### src/rtl/issue_ctrl_if.sv
// Queue-to-issue handshake bundle for issue_ctrl: decoded pair in, REG-stage issue register out.
// master drives the queue/backend side; slave is the scheduler.
interface issue_ctrl_if #(
  parameter int unsigned PAYLOAD_W = 128
);
  logic                 flush;
  logic                 iq_valid;
  logic                 iq_ready;
  logic [1:0]           pair_valid;
  logic [PAYLOAD_W-1:0] payload0;
  logic [PAYLOAD_W-1:0] payload1;
  logic [4:0]           rd0, rj0, rk0;
  logic [4:0]           rd1, rj1, rk1;
  logic [1:0]           is_alu;
  logic [1:0]           is_priv;
  logic [1:0]           is_trap;
  logic [1:0]           is_branch;
  logic                 ex_allowin;
  logic                 backend_empty;
  logic [1:0]           iss_valid;
  logic [PAYLOAD_W-1:0] iss_payload0;
  logic [PAYLOAD_W-1:0] iss_payload1;
  logic [4:0]           iss_rd0, iss_rj0, iss_rk0;
  logic [4:0]           iss_rd1, iss_rj1, iss_rk1;
  logic                 iss_priv;
  logic [31:0]          perf_dual;

  modport master (
    output flush, iq_valid, pair_valid, payload0, payload1, rd0, rj0, rk0, rd1, rj1, rk1,
           is_alu, is_priv, is_trap, is_branch, ex_allowin, backend_empty,
    input  iq_ready, iss_valid, iss_payload0, iss_payload1, iss_rd0, iss_rj0, iss_rk0,
           iss_rd1, iss_rj1, iss_rk1, iss_priv, perf_dual
  );

  modport slave (
    input  flush, iq_valid, pair_valid, payload0, payload1, rd0, rj0, rk0, rd1, rj1, rk1,
           is_alu, is_priv, is_trap, is_branch, ex_allowin, backend_empty,
    output iq_ready, iss_valid, iss_payload0, iss_payload1, iss_rd0, iss_rj0, iss_rk0,
           iss_rd1, iss_rj1, iss_rk1, iss_priv, perf_dual
  );
endinterface

### src/rtl/issue_ctrl.sv
// Dual-issue scheduler: splits pairs that cannot co-issue and serialises privileged
// instructions against an empty backend. Issue outputs form the REG-stage input register.
module issue_ctrl #(
  parameter int unsigned PAYLOAD_W = 128
) (
  input logic       aclk,
  input logic       aresetn,
  issue_ctrl_if.slave bus
);

  typedef enum logic [1:0] {StRun, StSplit, StDrain, StPost} state_e;

  state_e               state_q, state_d;
  logic                 hold_valid_q, hold_priv_q;
  logic [PAYLOAD_W-1:0] hold_payload_q;
  logic [4:0]           hold_rd_q, hold_rj_q, hold_rk_q;

  logic [1:0]           iss_valid_q;
  logic [PAYLOAD_W-1:0] iss_payload0_q, iss_payload1_q;
  logic [4:0]           iss_rd0_q, iss_rj0_q, iss_rk0_q, iss_rd1_q, iss_rj1_q, iss_rk1_q;
  logic                 iss_priv_q;
  logic [31:0]          perf_dual_q;

  logic clear, raw, dual_ok;
  logic take_q, take_hold, bubble, hold_load, hold_clr, iq_ready_c;
  logic unused_flags;

  assign unused_flags = ^{bus.is_alu[0], bus.is_branch[1]};

  // A privileged op may only go once nothing is in flight, including the issue register.
  assign clear   = bus.backend_empty & (iss_valid_q == 2'b00);
  assign raw     = (bus.rd0 != 5'd0) & ((bus.rd0 == bus.rj1) | (bus.rd0 == bus.rk1));
  assign dual_ok = (bus.pair_valid == 2'b11) & bus.is_alu[1] & ~bus.is_priv[0] &
                   ~bus.is_priv[1] & ~bus.is_trap[0] & ~bus.is_trap[1] & ~bus.is_branch[0] &
                   ~raw;

  always_comb begin
    state_d    = state_q;
    take_q     = 1'b0;
    take_hold  = 1'b0;
    bubble     = 1'b0;
    hold_load  = 1'b0;
    hold_clr   = 1'b0;
    iq_ready_c = 1'b0;
    if (!bus.flush && bus.ex_allowin) begin
      unique case (state_q)
        StRun: begin
          if (!bus.iq_valid) begin
            bubble = 1'b1;
          end else if (bus.is_priv[0] && !clear) begin
            bubble  = 1'b1;
            state_d = StDrain;
          end else begin
            take_q     = 1'b1;
            iq_ready_c = 1'b1;
            if (!dual_ok) begin
              hold_load = bus.pair_valid[1];
              if (bus.is_priv[0])          state_d = StPost;
              else if (bus.pair_valid[1])  state_d = StSplit;
            end
          end
        end
        StSplit: begin
          if (hold_priv_q && !clear) begin
            bubble = 1'b1;
          end else begin
            take_hold = 1'b1;
            hold_clr  = 1'b1;
            state_d   = hold_priv_q ? StPost : StRun;
          end
        end
        StDrain: begin
          bubble = 1'b1;
          if (clear) state_d = StRun;
        end
        StPost: begin
          bubble = 1'b1;
          if (clear) state_d = hold_valid_q ? StSplit : StRun;
        end
        default: state_d = StRun;
      endcase
    end
  end

  always_ff @(posedge aclk) begin
    if (!aresetn) begin
      state_q        <= StRun;
      hold_valid_q   <= 1'b0;
      hold_priv_q    <= 1'b0;
      hold_payload_q <= '0;
      hold_rd_q      <= '0;
      hold_rj_q      <= '0;
      hold_rk_q      <= '0;
      iss_valid_q    <= '0;
      iss_payload0_q <= '0;
      iss_payload1_q <= '0;
      iss_rd0_q      <= '0;
      iss_rj0_q      <= '0;
      iss_rk0_q      <= '0;
      iss_rd1_q      <= '0;
      iss_rj1_q      <= '0;
      iss_rk1_q      <= '0;
      iss_priv_q     <= 1'b0;
      perf_dual_q    <= '0;
    end else if (bus.flush) begin
      state_q      <= StRun;
      hold_valid_q <= 1'b0;
      iss_valid_q  <= '0;
      iss_priv_q   <= 1'b0;
    end else begin
      state_q <= state_d;
      if (take_q) begin
        iss_valid_q    <= dual_ok ? 2'b11 : 2'b01;
        iss_payload0_q <= bus.payload0;
        iss_payload1_q <= bus.payload1;
        iss_rd0_q      <= bus.rd0;
        iss_rj0_q      <= bus.rj0;
        iss_rk0_q      <= bus.rk0;
        iss_rd1_q      <= bus.rd1;
        iss_rj1_q      <= bus.rj1;
        iss_rk1_q      <= bus.rk1;
        iss_priv_q     <= bus.is_priv[0];
        if (dual_ok) perf_dual_q <= perf_dual_q + 32'd1;
      end else if (take_hold) begin
        iss_valid_q    <= 2'b01;
        iss_payload0_q <= hold_payload_q;
        iss_rd0_q      <= hold_rd_q;
        iss_rj0_q      <= hold_rj_q;
        iss_rk0_q      <= hold_rk_q;
        iss_priv_q     <= hold_priv_q;
      end else if (bubble) begin
        iss_valid_q <= '0;
        iss_priv_q  <= 1'b0;
      end
      if (hold_load) begin
        hold_valid_q   <= 1'b1;
        hold_priv_q    <= bus.is_priv[1];
        hold_payload_q <= bus.payload1;
        hold_rd_q      <= bus.rd1;
        hold_rj_q      <= bus.rj1;
        hold_rk_q      <= bus.rk1;
      end else if (hold_clr) begin
        hold_valid_q <= 1'b0;
      end
    end
  end

  assign bus.iq_ready     = iq_ready_c & aresetn;
  assign bus.iss_valid    = iss_valid_q;
  assign bus.iss_payload0 = iss_payload0_q;
  assign bus.iss_payload1 = iss_payload1_q;
  assign bus.iss_rd0      = iss_rd0_q;
  assign bus.iss_rj0      = iss_rj0_q;
  assign bus.iss_rk0      = iss_rk0_q;
  assign bus.iss_rd1      = iss_rd1_q;
  assign bus.iss_rj1      = iss_rj1_q;
  assign bus.iss_rk1      = iss_rk1_q;
  assign bus.iss_priv     = iss_priv_q;
  assign bus.perf_dual    = perf_dual_q;

endmodule
### src/flat_wrapper.sv
// flat-port wrapper written by rule: the top's interface ports become plain ports
module issue_ctrl_flat 
#(
  parameter int unsigned PAYLOAD_W = 128
)
  (aclk, aresetn, bus_flush, bus_iq_valid, bus_pair_valid, bus_payload0, bus_payload1, bus_rd0, bus_rj0, bus_rk0, bus_rd1, bus_rj1, bus_rk1, bus_is_alu, bus_is_priv, bus_is_trap, bus_is_branch, bus_ex_allowin, bus_backend_empty, bus_iq_ready, bus_iss_valid, bus_iss_payload0, bus_iss_payload1, bus_iss_rd0, bus_iss_rj0, bus_iss_rk0, bus_iss_rd1, bus_iss_rj1, bus_iss_rk1, bus_iss_priv, bus_perf_dual);
  issue_ctrl_if #(.PAYLOAD_W(PAYLOAD_W)) bus_i ();
  input logic aclk;
  input logic aresetn;
  input wire logic [$bits(bus_i.flush)-1:0] bus_flush;
  input wire logic [$bits(bus_i.iq_valid)-1:0] bus_iq_valid;
  input wire logic [$bits(bus_i.pair_valid)-1:0] bus_pair_valid;
  input wire logic [$bits(bus_i.payload0)-1:0] bus_payload0;
  input wire logic [$bits(bus_i.payload1)-1:0] bus_payload1;
  input wire logic [$bits(bus_i.rd0)-1:0] bus_rd0;
  input wire logic [$bits(bus_i.rj0)-1:0] bus_rj0;
  input wire logic [$bits(bus_i.rk0)-1:0] bus_rk0;
  input wire logic [$bits(bus_i.rd1)-1:0] bus_rd1;
  input wire logic [$bits(bus_i.rj1)-1:0] bus_rj1;
  input wire logic [$bits(bus_i.rk1)-1:0] bus_rk1;
  input wire logic [$bits(bus_i.is_alu)-1:0] bus_is_alu;
  input wire logic [$bits(bus_i.is_priv)-1:0] bus_is_priv;
  input wire logic [$bits(bus_i.is_trap)-1:0] bus_is_trap;
  input wire logic [$bits(bus_i.is_branch)-1:0] bus_is_branch;
  input wire logic [$bits(bus_i.ex_allowin)-1:0] bus_ex_allowin;
  input wire logic [$bits(bus_i.backend_empty)-1:0] bus_backend_empty;
  output wire logic [$bits(bus_i.iq_ready)-1:0] bus_iq_ready;
  output wire logic [$bits(bus_i.iss_valid)-1:0] bus_iss_valid;
  output wire logic [$bits(bus_i.iss_payload0)-1:0] bus_iss_payload0;
  output wire logic [$bits(bus_i.iss_payload1)-1:0] bus_iss_payload1;
  output wire logic [$bits(bus_i.iss_rd0)-1:0] bus_iss_rd0;
  output wire logic [$bits(bus_i.iss_rj0)-1:0] bus_iss_rj0;
  output wire logic [$bits(bus_i.iss_rk0)-1:0] bus_iss_rk0;
  output wire logic [$bits(bus_i.iss_rd1)-1:0] bus_iss_rd1;
  output wire logic [$bits(bus_i.iss_rj1)-1:0] bus_iss_rj1;
  output wire logic [$bits(bus_i.iss_rk1)-1:0] bus_iss_rk1;
  output wire logic [$bits(bus_i.iss_priv)-1:0] bus_iss_priv;
  output wire logic [$bits(bus_i.perf_dual)-1:0] bus_perf_dual;
  assign bus_i.flush = bus_flush;
  assign bus_i.iq_valid = bus_iq_valid;
  assign bus_i.pair_valid = bus_pair_valid;
  assign bus_i.payload0 = bus_payload0;
  assign bus_i.payload1 = bus_payload1;
  assign bus_i.rd0 = bus_rd0;
  assign bus_i.rj0 = bus_rj0;
  assign bus_i.rk0 = bus_rk0;
  assign bus_i.rd1 = bus_rd1;
  assign bus_i.rj1 = bus_rj1;
  assign bus_i.rk1 = bus_rk1;
  assign bus_i.is_alu = bus_is_alu;
  assign bus_i.is_priv = bus_is_priv;
  assign bus_i.is_trap = bus_is_trap;
  assign bus_i.is_branch = bus_is_branch;
  assign bus_i.ex_allowin = bus_ex_allowin;
  assign bus_i.backend_empty = bus_backend_empty;
  assign bus_iq_ready = bus_i.iq_ready;
  assign bus_iss_valid = bus_i.iss_valid;
  assign bus_iss_payload0 = bus_i.iss_payload0;
  assign bus_iss_payload1 = bus_i.iss_payload1;
  assign bus_iss_rd0 = bus_i.iss_rd0;
  assign bus_iss_rj0 = bus_i.iss_rj0;
  assign bus_iss_rk0 = bus_i.iss_rk0;
  assign bus_iss_rd1 = bus_i.iss_rd1;
  assign bus_iss_rj1 = bus_i.iss_rj1;
  assign bus_iss_rk1 = bus_i.iss_rk1;
  assign bus_iss_priv = bus_i.iss_priv;
  assign bus_perf_dual = bus_i.perf_dual;
  issue_ctrl #(.PAYLOAD_W(PAYLOAD_W)) u_core (.aclk(aclk), .aresetn(aresetn), .bus(bus_i));
endmodule
### config.mk
export PLATFORM = asap7
export DESIGN_NAME = issue_ctrl_flat
export DESIGN_NICKNAME = d
export VERILOG_FILES = /design/src/rtl/issue_ctrl_if.sv /design/src/rtl/issue_ctrl.sv /design/src/flat_wrapper.sv
export SDC_FILE = /design/constraint.sdc
export NUM_CORES = 1
export LEC_CHECK = 0
export BUFFER_PORTS_ARGS = -buffer_cell BUFx2_ASAP7_75t_R
export CORE_ASPECT_RATIO = 1.5
export CORE_MARGIN = 2
export CORE_UTILIZATION = 45
export CORNER = BC
export CTS_BUF_LIST = BUFx4_ASAP7_75t_R
export DETAILED_ROUTE_END_ITERATION = 8
export GPL_ROUTABILITY_DRIVEN = 0
export PLACE_DENSITY_LB_ADDON = 0.25
export SETUP_SLACK_MARGIN = 10.0
export SKIP_CTS_REPAIR_TIMING = 1
export SYNTH_ARGS = -nofsm -noshare
export SYNTH_HDL_FRONTEND = slang
export SYNTH_SLANG_ARGS = --single-unit
### constraint.sdc
# times in ps, capacitances in fF
create_clock -name aclk -period 340 [get_ports aclk]
set_clock_uncertainty 5 [all_clocks]
set_input_delay 34 -clock aclk [delete_from_list [all_inputs] [get_ports aclk]]
set_output_delay 34 -clock aclk [all_outputs]
set_load 2 [all_outputs]
==> impl_metrics.ini, run 1 <==
[placement]
placement.io_buffers = 621
post-place-cells = 3034
dpl_worst_slack_ps = 57.1
placedInstanceArea_um2 = 343
detailedPlacementHpwl_mm = 6.48

[sta]
worst_slew_pin_slew_ps = 421
report.final.slew_viol_count = 110
post_layout_worst_setup_margin_ps = -18.2
totalNegativeSetupSlack_ps = -153
achievable-frequency_ghz = 2.79
fin_hold_ws_ps = -27.0
timing.final.crit_share_pct = 105
timing_hold_violations_final = 168
period_needed_ps = 358
grt_setup_unrepaired = no
slew_headroom_pct = -31.4
setup_violations = 23

[finish]
post_route_cell_area_um2 = 403
layout.cells.non_filler = 3809
fill_cells = 3164
antenna-diode-count = 0
nets = 3823
area_growth_syn_to_layout_pct = 33.7
drive_above_1_share_pct = 58.2

[floorplanning]
core-area_um2 = 660
die-area_um2 = 898
initial_core_util_pct = 45.7
floorplan.die.height_um = 35.7
dieWidth_um = 25.1
floorplan.rows = 116
design.portCount = 624

[routing]
detail_route.wl_per_cell_um = 2.57
post-route-drc-count = 0
postRouteAntennaNets = 0
viasPerCell = 7.20
detailroute.via_count = 27400
drt_pass1_iterations = 4
postRouteWirelength_mm = 9.79
initialDrtViolationCount = 679

[yosys]
syn-cell-area_um2 = 302
yosys-top-cells-area = DFFHQNx1_ASAP7_75t_R (45%), OA211x2_ASAP7_75t_R (17%), NAND2x1_ASAP7_75t_R (8.5%)
synth.lib_cells_used.distinct = 26
synth_top_area_share_pct = 45.3
synth-seq-cells = 468
post_synth_inst_count = 2353
postSynthNetCount = 2655
synthDominantAreaCellType = DFFHQNx1_ASAP7_75t_R
syn_avg_cell_area_um2 = 0.128
synth-seq-area-share_pct = 45.3
synth.yosys.warnings = 1

[setup_path]
critPathTopFamily = compound AO/OA/AOI/OAI gates
critPathMaxFanout = 143
worst_r2r_path_depth = 6
critPathMostFrequentCell = OA211x2_ASAP7_75t_R
ff2ff_setup_slack_ps = -18
endpoint_kind = register
rr_startpoint = u_core.state_q[0]
criticalPathCategory = reg -> reg
critical-path-slowest-cell = AO21x1_ASAP7_75t_R
worstSetupStartpointType = register
worst_path_required_ps = 408
timing.critical_path.cells = AND2x2 > OA211x2 > BUFx12f > AO21x1 > OA211x2 > BUFx2
cp.arrival_ps = 426
cp_peak_stage_delay_ps = 52
critical_path.n_buffers_inverters = 2
rr_endpoint = u_core.bus.iss_payload1[60]

[pwr]
p_leak_nw = 276
intPower_mw = 3.42
switching_power_mw = 1.15
final_total_pwr_mw = 4.57
combinational_share_of_power_pct = 16.3
netSwitchingFraction_pct = 25.2
cellPowerDensity_nw_per_um2 = 11300
power.share.clock_pct = 35.2
power.sequential.fraction_pct = 48.6
vdd_drop_max_v = 0.00502

[clocking]
clock_latency_ps = 79
cts_max_path_buffers = 3
ctsHtreeMaxLevel = 3
cts_inserted_buffers = 78
cts.reportedPaths.clkPinSlew_ps = 14
cts_tree = done
clkSinkCount = 468
cts-root-buf = BUFx4_ASAP7_75t_R

[job]
cap_violations = 0

[min_path]
min-delay-start = bus_payload0[76]
hold-path-cell-count = 3
worst_hold_path_type = in -> reg
min_delay_worst_endpoint = u_core.bus.iss_payload0[76]

[global_routing]
pin_count_of_the_biggest_net_entering_global_routing = 144
grt_usage_pct = 11.4
wire_length_of_the_first_global_routing_pass_mm = 13.0
grt_pass1_vias = 21900
grt.overflow.total = 0

[status]
violations = negative hold slack, max-slew violations, negative setup slack
outcome = finished, violations left
-- power groups by stage --
stage          Clock [mW]  Sequential [mW]  Combinational [mW]
6_report             1.61             2.22               0.743
5_1_grt              1.69             2.22               0.769
4_1_cts              1.62             2.22               0.579
2_1_floorplan           0             2.28               0.387
3_5_place_dp            0             2.29               0.577
3_3_place_gp            0             2.29               0.573
-- how the worst max path moves through the flow --
stage / from / endpoint / cells after the start
2_1_floorplan: u_core.bus.perf_dual[1] / u_core.bus.perf_dual[31] / 7
3_3_place_gp: bus_rd0[4] / u_core.hold_payload_q[90] / 9
3_5_place_dp: bus_rd0[4] / u_core.hold_payload_q[100] / 9
4_1_cts: u_core.state_q[1] / bus_iq_ready / 5
5_1_grt: u_core.state_q[0] / u_core.bus.iss_payload1[60] / 6
6_report: u_core.state_q[0] / u_core.bus.iss_payload1[60] / 6
-- state kept, by name, indices dropped and copies added (netlist names), 5 cells and up --
| register | count |
|---|---|
| u_core.bus.iss_payload0 | 128 |
| u_core.bus.iss_rk0 | 5 |
| u_core.bus.iss_rd1 | 5 |
| u_core.hold_rj_q | 5 |
| u_core.bus.iss_rj1 | 5 |
| u_core.hold_payload_q | 128 |
| u_core.hold_rd_q | 5 |
| u_core.bus.iss_rk1 | 5 |
| u_core.bus.iss_rd0 | 5 |
| u_core.bus.iss_payload1 | 128 |
| u_core.bus.iss_rj0 | 5 |
| u_core.hold_rk_q | 5 |
| u_core.bus.perf_dual | 32 |
-- through the flow --
step           utilization, %  hold WS, ps
3_5_place_dp             52.1         44.4
6_report                 61.1        -27.0
4_1_cts                  54.0        -37.3
5_1_grt                  61.1        -35.4
3_3_place_gp             52.1         43.3
2_1_floorplan               -         39.7
-- worst min-delay path, stage by stage --
cell and delay, ps:
BUFx2_ASAP7_75t_R 10, AND3x1_ASAP7_75t_R 10, OA21x2_ASAP7_75t_R 16
-- synthesized netlist by cell type --
cell / number
NAND2x1_ASAP7_75t_R: 294
OR3x1_ASAP7_75t_R: 35
AO221x1_ASAP7_75t_R: 1
AO21x1_ASAP7_75t_R: 149
NOR2x1_ASAP7_75t_R: 7
BUFx3_ASAP7_75t_R: 1
NOR3x1_ASAP7_75t_R: 3
INVx1_ASAP7_75t_R: 329
AND2x2_ASAP7_75t_R: 9
BUFx2_ASAP7_75t_R: 220
OA211x2_ASAP7_75t_R: 439
AND4x1_ASAP7_75t_R: 3
OR4x1_ASAP7_75t_R: 17
OAI21x1_ASAP7_75t_R: 19
OR2x2_ASAP7_75t_R: 6
AND5x1_ASAP7_75t_R: 3
AOI211x1_ASAP7_75t_R: 1
AND3x1_ASAP7_75t_R: 163
AND3x2_ASAP7_75t_R: 2
BUFx6f_ASAP7_75t_R: 2
OR4x2_ASAP7_75t_R: 1
AOI21x1_ASAP7_75t_R: 5
DFFHQNx1_ASAP7_75t_R: 468
OA21x2_ASAP7_75t_R: 159
XNOR2x2_ASAP7_75t_R: 13
OR5x1_ASAP7_75t_R: 4
-- cell type report --
type	count	area, um^2	area share, %
Sequential cell	468	136	33.9
Multi-Input combinational cell	1333	134	33.3
Clock inverter	19	1.11	0.275
Timing Repair Buffer	1311	98.1	24.3
Inverter	329	14.4	3.57
Tap cell	232	6.77	1.68
Clock buffer	117	11.9	2.96
-- cells in the final DEF, fill, tap and decap left out, types with 2 or more instances in the layout --
| master | synthesis | layout |
|---|---|---|
| AND2x2_ASAP7_75t_R | 9 | 8 |
| AND3x1_ASAP7_75t_R | 163 | 162 |
| AND3x2_ASAP7_75t_R | 2 | 3 |
| AND4x1_ASAP7_75t_R | 3 | 2 |
| AND5x1_ASAP7_75t_R | 3 | 3 |
| AO21x1_ASAP7_75t_R | 149 | 149 |
| AOI21x1_ASAP7_75t_R | 5 | 5 |
| BUFx2_ASAP7_75t_R | 220 | 1256 |
| BUFx3_ASAP7_75t_R | 1 | 28 |
| BUFx4_ASAP7_75t_R | 0 | 117 |
| BUFx6f_ASAP7_75t_R | 2 | 26 |
| DFFHQNx1_ASAP7_75t_R | 468 | 466 |
| DFFHQNx2_ASAP7_75t_R | 0 | 2 |
| INVx1_ASAP7_75t_R | 329 | 329 |
| INVx2_ASAP7_75t_R | 0 | 19 |
| NAND2x1_ASAP7_75t_R | 294 | 293 |
| NOR2x1_ASAP7_75t_R | 7 | 7 |
| NOR3x1_ASAP7_75t_R | 3 | 3 |
| OA211x2_ASAP7_75t_R | 439 | 439 |
| OA21x2_ASAP7_75t_R | 159 | 159 |
| OAI21x1_ASAP7_75t_R | 19 | 19 |
| OR2x2_ASAP7_75t_R | 6 | 6 |
| OR3x1_ASAP7_75t_R | 35 | 35 |
| OR4x1_ASAP7_75t_R | 17 | 17 |
| OR5x1_ASAP7_75t_R | 4 | 4 |
| XNOR2x2_ASAP7_75t_R | 13 | 13 |
-- cell families (layout without fill, tap and decap cells) --
kind of cell / count (synthesis) / after routing / synth area share (%)
buffers and inverters: 552 / 1776 / 10.2
AO/OA/AOI/OAI: 773 / 773 / 27.7
XOR/XNOR: 13 / 13 / 0.691
flip-flops: 468 / 468 / 45.3
AND/OR/NAND/NOR: 547 / 547 / 16.1
-- per-layer routing --
layer / up-vias / track usage [%] / routed length, um
M1: 10400 / - / -
M2: 14400 / 23.5 / 3170
M3: 2237 / 20.4 / 4450
M4: 438 / 7.42 / 1560
M5: 4 / 5.01 / 606
M6: 0 / 0 / 3
M7: - / 0 / 0
Power figures use the tool's default switching activity.
==> run 2: changes to the inputs <==
--- a/config.mk
+++ b/config.mk
@@ -13,6 +13,7 @@
 export CTS_BUF_LIST = BUFx4_ASAP7_75t_R
 export DETAILED_ROUTE_END_ITERATION = 8
 export GPL_ROUTABILITY_DRIVEN = 0
+export HOLD_SLACK_MARGIN = 15.0
 export PLACE_DENSITY_LB_ADDON = 0.25
 export SETUP_SLACK_MARGIN = 10.0
 export SKIP_CTS_REPAIR_TIMING = 1
==> run 2 against run 1 <==
Effect of this change:
- the flow finishes with violations (negative hold slack, max-slew violations)
- power increased by 0.14%
- critical endpoint is now u_core.bus.iss_payload1[73]
- sequential power about the same
- count of clock-buffer cells in the layout unchanged
- die area unchanged
- final cell count about the same
- highest routed layer is now M7
==> impl_metrics.ini, run 2 (synthesized netlist as in run 1, its figures left out) <==
[status]
outcome = finished, violations left
violations = negative hold slack, max-slew violations

[sta]
timing.final.crit_share_pct = 97.1
totalNegativeSetupSlack_ps = 0
setup_violations = 0
post_layout_worst_setup_margin_ps = 10.0
period_needed_ps = 330
timing_hold_violations_final = 225
worst_slew_pin_slew_ps = 346
slew_headroom_pct = -8.06
report.final.slew_viol_count = 35
fin_hold_ws_ps = -27.1
achievable-frequency_ghz = 3.03
grt_setup_unrepaired = no

[clocking]
clock_latency_ps = 79
cts_tree = done
cts.reportedPaths.clkPinSlew_ps = 15
cts_max_path_buffers = 3
clkSinkCount = 468
cts_inserted_buffers = 78
ctsHtreeMaxLevel = 3
cts-root-buf = BUFx4_ASAP7_75t_R

[routing]
viasPerCell = 7.25
m3RoutedLength_mm = 4.48
postRouteAntennaNets = 0
drt_pass1_iterations = 4
detail_route.wl_per_cell_um = 2.59
initialDrtViolationCount = 642
dr_wl_m4_mm = 1.56
m2_length_mm = 3.17
post-route-drc-count = 0
detailroute.via_count = 27600
postRouteWirelength_mm = 9.85

[floorplanning]
initial_core_util_pct = 45.7
design.portCount = 624
dieWidth_um = 25.1
floorplan.rows = 116
die-area_um2 = 898
floorplan.die.height_um = 35.7
core-area_um2 = 660

[setup_path]
critPathMostFrequentCell = OA211x2_ASAP7_75t_R
worstSetupStartpointType = register
cp.arrival_ps = 401
critical-path-slowest-cell = DFFHQNx2_ASAP7_75t_R
criticalPathCategory = reg -> reg
worst_path_required_ps = 411
cp_peak_stage_delay_ps = 51
critPathMaxFanout = 143
endpoint_kind = register
timing.critical_path.cells = AND2x2 > OA211x2 > BUFx12f > AO21x1 > OA211x2 > BUFx2
critical_path.n_buffers_inverters = 2
critPathTopFamily = compound AO/OA/AOI/OAI gates

[finish]
post_route_cell_area_um2 = 403
multiInputGateArea_um2 = 134
fill_cells = 3120
drive_above_1_share_pct = 58.2
layout_common_cells = BUFx2_ASAP7_75t_R (1255), DFFHQNx1_ASAP7_75t_R (466), OA211x2_ASAP7_75t_R (439)
ff_latch_area_um2 = 136
antenna-diode-count = 0
most_common_cell_after_layout_fill_and_taps_aside = BUFx2_ASAP7_75t_R
area_growth_syn_to_layout_pct = 33.7
nets = 3822

[placement]
detailedPlacementHpwl_mm = 6.48
dpl_worst_slack_ps = 57.1
placedInstanceArea_um2 = 343
placement.io_buffers = 621

[min_path]
worst_hold_path_type = in -> reg

[global_routing]
pin_count_of_the_biggest_net_entering_global_routing = 144
wire_length_of_the_first_global_routing_pass_mm = 13.0
grt.overflow.total = 0
grt_usage_pct = 11.4
grt_pass1_vias = 21900

[pwr]
vdd_drop_max_v = 0.00449
cellPowerDensity_nw_per_um2 = 11300
p_leak_nw = 275
final_total_pwr_mw = 4.57

[job]
cap_violations = 0
-- run 2: path summary, 6_finish.rpt --
kind,from,to,slack [ps],depth (start not counted)
max,u_core.state_q[0],u_core.bus.iss_payload1[73],10,6
min,bus_payload0[77],u_core.bus.iss_payload0[77],-27,3
max reg2reg,u_core.state_q[0],u_core.bus.iss_payload1[73],10,6
min reg2reg,u_core.bus.perf_dual[31],u_core.bus.perf_dual[31],45,2
-- run 2: tightest hold or removal path, cell delays in order --
cell	delay, ps
BUFx2_ASAP7_75t_R	10
AND3x1_ASAP7_75t_R	10
OA21x2_ASAP7_75t_R	16
-- run 2: per-stage QoR --
| step | instances | utilization [%] | hold WS (ps) |
|---|---|---|---|
| after floorplan | 2353 | - | 39.7 |
| after global placement | 3034 | 52.1 | 43.3 |
| after detailed placement | 3034 | 52.1 | 44.4 |
| after CTS | 3170 | 54.0 | -37.3 |
| after global routing | 3808 | 61.1 | -36.5 |
| final | 3808 | 61.1 | -27.1 |
-- run 2: area by class of cell --
type / count / area share (%)
Multi-Input combinational cell: 1333 / 33.3
Timing Repair Buffer: 1310 / 24.3
Sequential cell: 468 / 33.9
Tap cell: 232 / 1.68
Inverter: 329 / 3.57
Clock buffer: 117 / 2.96
Clock inverter: 19 / 0.275
-- run 2: routing by layer --
| metal | part of all wire [%] | vias to the layer above | GRT usage (%) |
|---|---|---|---|
| M3 | 45 | 2314 | 20.4 |
| M2 | 32 | 14500 | 23.5 |
| M4 | 16 | 440 | 7.42 |
| M1 | - | 10400 | - |
| M7 | 0.051 | - | 0 |
| M5 | 6.5 | 7 | 5.01 |
| M6 | 0 | 3 | 0 |
-- run 2: report_power, final --
part           internal [mW]  leakage (nW)  switching (mW)
Combinational          0.408           189           0.338
Clock                  0.826          9.52           0.783
Sequential              2.18          77.0          0.0332
Total                   3.42           275            1.15
